==> config.mk <==
export PLATFORM = asap7
export DESIGN_NAME = dac_output_stage
export DESIGN_NICKNAME = d
export VERILOG_FILES = /design/src/rtl/dac_output_stage.sv
export SDC_FILE = /design/constraint.sdc
export NUM_CORES = 1
export LEC_CHECK = 0
export BUFFER_PORTS_ARGS = -buffer_cell BUFx4_ASAP7_75t_R
export CORE_MARGIN = 1.2
export CORE_UTILIZATION = 57
export CORNER = BC
export DETAILED_ROUTE_END_ITERATION = 16
export PLACE_DENSITY = 0.86
export SLEW_MARGIN = 30
export SYNTH_ARGS = -nofsm -noshare
export SYNTH_HDL_FRONTEND = slang
export SYNTH_SLANG_ARGS = --single-unit
==> constraint.sdc <==
# times in ps, capacitances in fF
create_clock -name clk -period 550 [get_ports clk]
set_input_delay 82.5 -clock clk [delete_from_list [all_inputs] [get_ports clk]]
set_output_delay 82.5 -clock clk [all_outputs]
set_load 5 [all_outputs]
==> src/rtl/dac_output_stage.sv <==
// DAC output stage: round/shift, saturate and gain-ramp the signed FIR output into an
// offset-binary DAC code, with per-sample clip flag and saturating clip counter.
module dac_output_stage #(
   parameter int unsigned IN_WIDTH   = 44,
   parameter int unsigned DAC_WIDTH  = 14,
   parameter int unsigned BASE_SHIFT = 17,
   parameter int unsigned RAMP_STEP  = 1,
   parameter int unsigned CNT_WIDTH  = 16
) (
   input  logic                 clk,
   input  logic                 aclr,
   input  logic                 ena,
   input  logic [IN_WIDTH-1:0]  fir_out,
   input  logic [3:0]           shift,
   input  logic                 mute,
   input  logic                 clip_clr,
   output logic [DAC_WIDTH-1:0] dac_in,
   output logic                 dac_valid,
   output logic                 clip,
   output logic [CNT_WIDTH-1:0] clip_count,
   output logic                 muted
);

   localparam int unsigned SW = 8;
   localparam int unsigned RW = IN_WIDTH + 1;
   localparam int unsigned PW = DAC_WIDTH + 10;
   localparam logic signed [RW-1:0] SAT_MAX = RW'(2 ** (DAC_WIDTH - 1) - 1);
   localparam logic signed [RW-1:0] SAT_MIN = -SAT_MAX - RW'(1);
   localparam logic [9:0] G_FULL = 10'd256;

   typedef enum logic [1:0] {StMuted, StRampUp, StUnmuted, StRampDown} ramp_st_e;

   logic [SW-1:0]               s_amt;
   logic signed [RW-1:0]        fir_ext, half, rnd;
   logic signed [RW-1:0]        r_d, r_q;
   logic signed [DAC_WIDTH-1:0] sat_d, sat_q;
   logic                        clip2_d, clip2_q;
   logic signed [PW-1:0]        prod;
   logic [DAC_WIDTH-1:0]        dac_d, dac_q;
   logic                        clip_q;
   logic [1:0]                  fill_d, fill_q;
   logic                        valid_d, valid_q;
   logic [CNT_WIDTH-1:0]        cnt_d, cnt_q;
   logic [8:0]                  g_d, g_q;
   logic [9:0]                  g_up;
   logic [8:0]                  g_dn;
   ramp_st_e                    st_d, st_q;
   logic                        unused_prod;

   // Stage 1: round-half-up and arithmetic shift at IN_WIDTH+1 bits
   always_comb begin
      s_amt = SW'(BASE_SHIFT) + SW'(shift);
      if (s_amt > SW'(IN_WIDTH - 1)) begin
         s_amt = SW'(IN_WIDTH - 1);
      end
      fir_ext = $signed({fir_out[IN_WIDTH-1], fir_out});
      half    = '0;
      if (s_amt != '0) begin
         half = RW'(1) << (s_amt - SW'(1));
      end
      rnd = fir_ext + half;
      r_d = rnd >>> s_amt;
   end

   // Stage 2: saturate to the signed DAC range
   always_comb begin
      clip2_d = 1'b1;
      sat_d   = r_q[DAC_WIDTH-1:0];
      if (r_q > SAT_MAX) begin
         sat_d = {1'b0, {(DAC_WIDTH - 1){1'b1}}};
      end else if (r_q < SAT_MIN) begin
         sat_d = {1'b1, {(DAC_WIDTH - 1){1'b0}}};
      end else begin
         clip2_d = 1'b0;
      end
   end

   // Stage 3: gain (floor of product / 256), then offset-binary via MSB inversion
   always_comb begin
      prod        = PW'(sat_q) * $signed({{(PW - 9){1'b0}}, g_q});
      dac_d       = {~prod[DAC_WIDTH+7], prod[DAC_WIDTH+6:8]};
      unused_prod = ^{prod[PW-1:DAC_WIDTH+8], prod[7:0]};
   end

   always_comb begin
      fill_d  = fill_q;
      valid_d = ena && (fill_q == 2'd3);
      cnt_d   = cnt_q;
      if (ena) begin
         if (fill_q != 2'd3) begin
            fill_d = fill_q + 2'd1;
         end
         if (clip_clr) begin
            cnt_d = CNT_WIDTH'(clip2_q);
         end else if (clip2_q && !(&cnt_q)) begin
            cnt_d = cnt_q + CNT_WIDTH'(1);
         end
      end
   end

   // Ramp FSM; the step applies on the same edge as the transition out of MUTED/UNMUTED
   always_comb begin
      g_up = {1'b0, g_q} + 10'(RAMP_STEP);
      if (g_up > G_FULL) begin
         g_up = G_FULL;
      end
      g_dn = (g_q > 9'(RAMP_STEP)) ? g_q - 9'(RAMP_STEP) : 9'd0;
      st_d = st_q;
      g_d  = g_q;
      if (ena) begin
         case (st_q)
            StMuted, StUnmuted, StRampUp, StRampDown: begin
               if (mute && st_q != StMuted) begin
                  g_d  = g_dn;
                  st_d = (g_dn == 9'd0) ? StMuted : StRampDown;
               end else if (!mute && st_q != StUnmuted) begin
                  g_d  = g_up[8:0];
                  st_d = (g_up == G_FULL) ? StUnmuted : StRampUp;
               end
            end
            default: begin
               st_d = StMuted;
               g_d  = 9'd0;
            end
         endcase
      end
   end

   always_ff @(posedge clk or posedge aclr) begin
      if (aclr) begin
         r_q     <= '0;
         sat_q   <= '0;
         clip2_q <= 1'b0;
         dac_q   <= {1'b1, {(DAC_WIDTH - 1){1'b0}}};
         clip_q  <= 1'b0;
      end else if (ena) begin
         r_q     <= r_d;
         sat_q   <= sat_d;
         clip2_q <= clip2_d;
         dac_q   <= dac_d;
         clip_q  <= clip2_q;
      end
   end

   always_ff @(posedge clk or posedge aclr) begin
      if (aclr) begin
         fill_q  <= 2'd0;
         valid_q <= 1'b0;
         cnt_q   <= '0;
         g_q     <= 9'd0;
         st_q    <= StMuted;
      end else begin
         fill_q  <= fill_d;
         valid_q <= valid_d;
         cnt_q   <= cnt_d;
         g_q     <= g_d;
         st_q    <= st_d;
      end
   end

   assign dac_in     = dac_q;
   assign dac_valid  = valid_q;
   assign clip       = clip_q;
   assign clip_count = cnt_q;
   assign muted      = (st_q == StMuted);

endmodule
==> flow_summary.yaml <==
critical_path:
  cp-start-kind: "flip-flop"
  r2r_slack_ps: 8
  rr_worst_depth: 19
  critPathBufInv: 5
  r2r_end: "dac_in[12]"
  crit_type: "flip-flop to flip-flop"
  cp_slowest_cell: "FAx1"
  cpMostUsedCell: "FAx1"
  max_stage_delay_ps: 52
  worstSetupEndpointType: "flip-flop"
  cp.required_ps: 587
  path_delay_family: "adder cells"
  r2r_start: "sat_q[6]"
  arrival_ps: 579
  cp_max_fo: 11
  cp_cell_sequence: "BUFx6f, NOR2x1, FAx1, INVx1, FAx1, INVx1, FAx1, INVx1, FAx1, INVx1, FAx1, XOR2x2, AND2x2, AOI21x1, OA211x2, OA211x2, MAJx2, XNOR2x2, OA21x2"
grt:
  first_global_vias: 13270
  grt_pass1_wl_microns: 6125
  grt_overflow: 0
  grt_usage_pct: 10.41
  grt_max_degree: 55
synth:
  yosysMostFrequentCell: "INVx1"
  synth_xor_area_share_pct: 8.447
  synth_comb_area_leader: "simple AND/OR/NAND/NOR gates"
  synth_largest_area_cell: "DFFASRHQNx1"
  ys_ff_latch: 88
  ys_seq_area_share_pct: 17.55
  synthAdderAreaFrac_pct: 11.12
  synth.avg_cell_area_sq_um: 0.1172
  netlist-cell-type-count: 47
  syn-instance-count: 1621
  synthTopCellsByArea: "DFFASRHQNx1 18%, FAx1 9.7%, NOR2x1 7.6%, XNOR2x2 6.5%, AO21x1 5.4%"
  async_reset_ff_share_pct: 100.0
  synth_compound_area_share_pct: 26.35
  netlist_area_sq_um: 190.0
  yosys_warnings: 1
  synth_top_area_share_pct: 17.55
  synth-main-ff-cell: "DFFASRHQNx1"
  synthTopCellsByCount: "233 x INVx1, 165 x NOR2x1, 118 x AO21x1, 93 x BUFx2, 90 x FAx1"
  synth_simple_gate_area_share_pct: 26.38
die:
  num_rows: 67
  die_h_microns: 20.66
  initial_core_util_pct: 57.73
  coreArea_sq_um: 329.2
  fp.dieArea_sq_um: 426.8
  die_width_microns: 20.66
  num_io_pins: 86
timing:
  grt_setup_unrepaired: "true"
  tightest_slew_ps: 183.5
  fin_hold_ws_ps: 38.22
  finalSetupViolCount: 0
  period_share_pct: 98.52
  setup_tns_ps: 0
  max_freq_mhz: 1845
  slew_viol_final: 0
  hold_viol: 0
  finalWorstSetupSlack_ps: 8.135
  skew_ps: 5.270
  min_period_ps: 541.9
  slew_headroom_pct: 42.65
finish:
  stdcell_area_sq_um: 203.5
  final_nets: 1877
  diodes: 0
  multi_input_area_sq_um: 137.4
  final-seq-area_sq_um: 33.36
  syn2layout_area_growth_pct: 7.089
  fin_util_pct: 61.82
  n_fill_cell: 1622
  drive_gt1_share_pct: 32.43
cts:
  cts_buffer_depth: 2
  clock_sinks: 88
  clock-root-buffer: "BUFx4"
  cts_inserted_buffers: 9
  htree_levels: 3
  cts_tree: "done"
  clk_latency_ps: 53
  clkSlewWorstSetupHoldPaths_ps: 23
power_and_ir_drop:
  switchingPower_mw: 1.531
  combPwrFrac_pct: 84.9
  power.density_nw_per_um2: 16730
  p_sw_share_pct: 44.95
  seqPwrFrac_pct: 10.7
  clockPowerShare_pct: 4.3
  internal_power_mw: 1.874
  irDropWorstVdd_uv: 7282
  leakagePower_nw: 127.3
drt:
  via_count: 14350
  drtPass1Iterations: 4
  wl_microns: 3697
  viasPerCell: 7.659
  drtIter0Drc: 393
  routedWlPerCell_microns: 1.974
  m4WireLength_microns: 364
  m2Wirelength_microns: 1255
  dr_wl_m3_microns: 1985
  ant_nets: 0
  drc: 0
status:
  status: "complete, no violations"
job:
  max-cap-violations: 0
min_path:
  hp-class: "flip-flop to flip-flop"
  whs_path_depth: 1
  worstHoldStart: "r_q[10]"
  hold_end: "r_q[10]"
place:
  hpwl_microns: 2856
  post-place-ws_ps: 9.002
  gp_congestion: 0.6264
  port_buffers: 69
  dpl_cell_area_sq_um: 200.5
## timing repair
action | in CTS | in global routing
hold endpoints to repair | 0 | 0
gates resized for setup | 0 | 4
endpoints found under the setup margin | 0 | 3
setup buffers | 0 | 11
hold buffers | 0 | 0
## metal layers
layer  part of all wire [%]  track usage, %
M7                        0               0
M6                        0               0
M5                      2.5           2.339
M4                      9.8           1.462
M3                       54           22.81
M2                       34           23.58
## power by group through the flow
stage	Sequential, mW	Clock (mW)	Combinational (mW)
after floorplan	0.351	0	2.64
after global placement	0.378	0	2.80
after detailed placement	0.379	0	2.85
after CTS	0.373	0.147	2.85
after global routing	0.370	0.154	3.01
final	0.366	0.147	2.89
## flip-flops by register name, indices dropped and copies added, names as in the netlist
name / count
dac_in: 14
r_q: 28
g_q: 9
st_q: 2
sat_q: 14
dac_valid: 1
clip: 1
clip_count: 16
fill_q: 2
clip2_q: 1
## kinds of logic after synthesis
group | Yosys count
AO/OA/AOI/OAI | 424
other | 1
AND/OR/NAND/NOR | 549
buffers and inverters | 348
flip-flops | 88
XOR/XNOR | 100
adder cells (fa/ha/maj) | 111
## metrics by stage
stage               std cells  power [mW]
finish                   1873       3.405
global route             1873       3.535
CTS                      1862       3.374
detailed placement       1846       3.227
global placement         1846       3.180
floorplan                1708       2.989
## cell usage in the layout, fill, tap and decap left out, types with 7 or more instances in the layout
| cell type | count |
|---|---|
| NOR2x1 | 165 |
| AO21x1 | 118 |
| OR4x1 | 24 |
| XOR2x2 | 22 |
| AND4x1 | 23 |
| AND3x1 | 58 |
| FAx1 | 90 |
| OA31x2 | 17 |
| OAI21x1 | 43 |
| NOR3x1 | 7 |
| OA211x2 | 52 |
| OR3x1 | 56 |
| BUFx6f | 10 |
| AND2x2 | 54 |
| DFFASRHQNx1 | 88 |
| AOI21x1 | 19 |
| BUFx3 | 48 |
| OA21x2 | 84 |
| AO22x1 | 9 |
| AOI22x1 | 13 |
| OR2x2 | 64 |
| AO31x2 | 10 |
| AOI211x1 | 7 |
| INVx1 | 231 |
| AO221x1 | 21 |
| NAND2x1 | 79 |
| BUFx4 | 78 |
| TIEHIx1 | 88 |
| AO32x1 | 14 |
| XNOR2x2 | 77 |
| MAJx2 | 21 |
## worst max-delay path by stage
stage / startpoint / end / depth (start not counted)
floorplan: g_q[5] / dac_in[12] / 21
global placement: g_q[7] / dac_in[13] / 16
detailed placement: g_q[4] / dac_in[13] / 17
CTS: g_q[7] / dac_in[13] / 16
global route: g_q[3] / dac_in[12] / 19
finish: sat_q[6] / dac_in[12] / 19
## layout make-up
type                            instances  area share [%]
Multi-Input combinational cell       1184           67.50
Timing Repair Buffer                  129           6.355
Tie cell                               88           1.891
Clock buffer                           10          0.4872
Tap cell                              134           1.920
Clock inverter                          6          0.4012
Inverter                              234           5.051
Sequential cell                        88           16.39
Note: power is estimated with default switching activity, not from simulation.
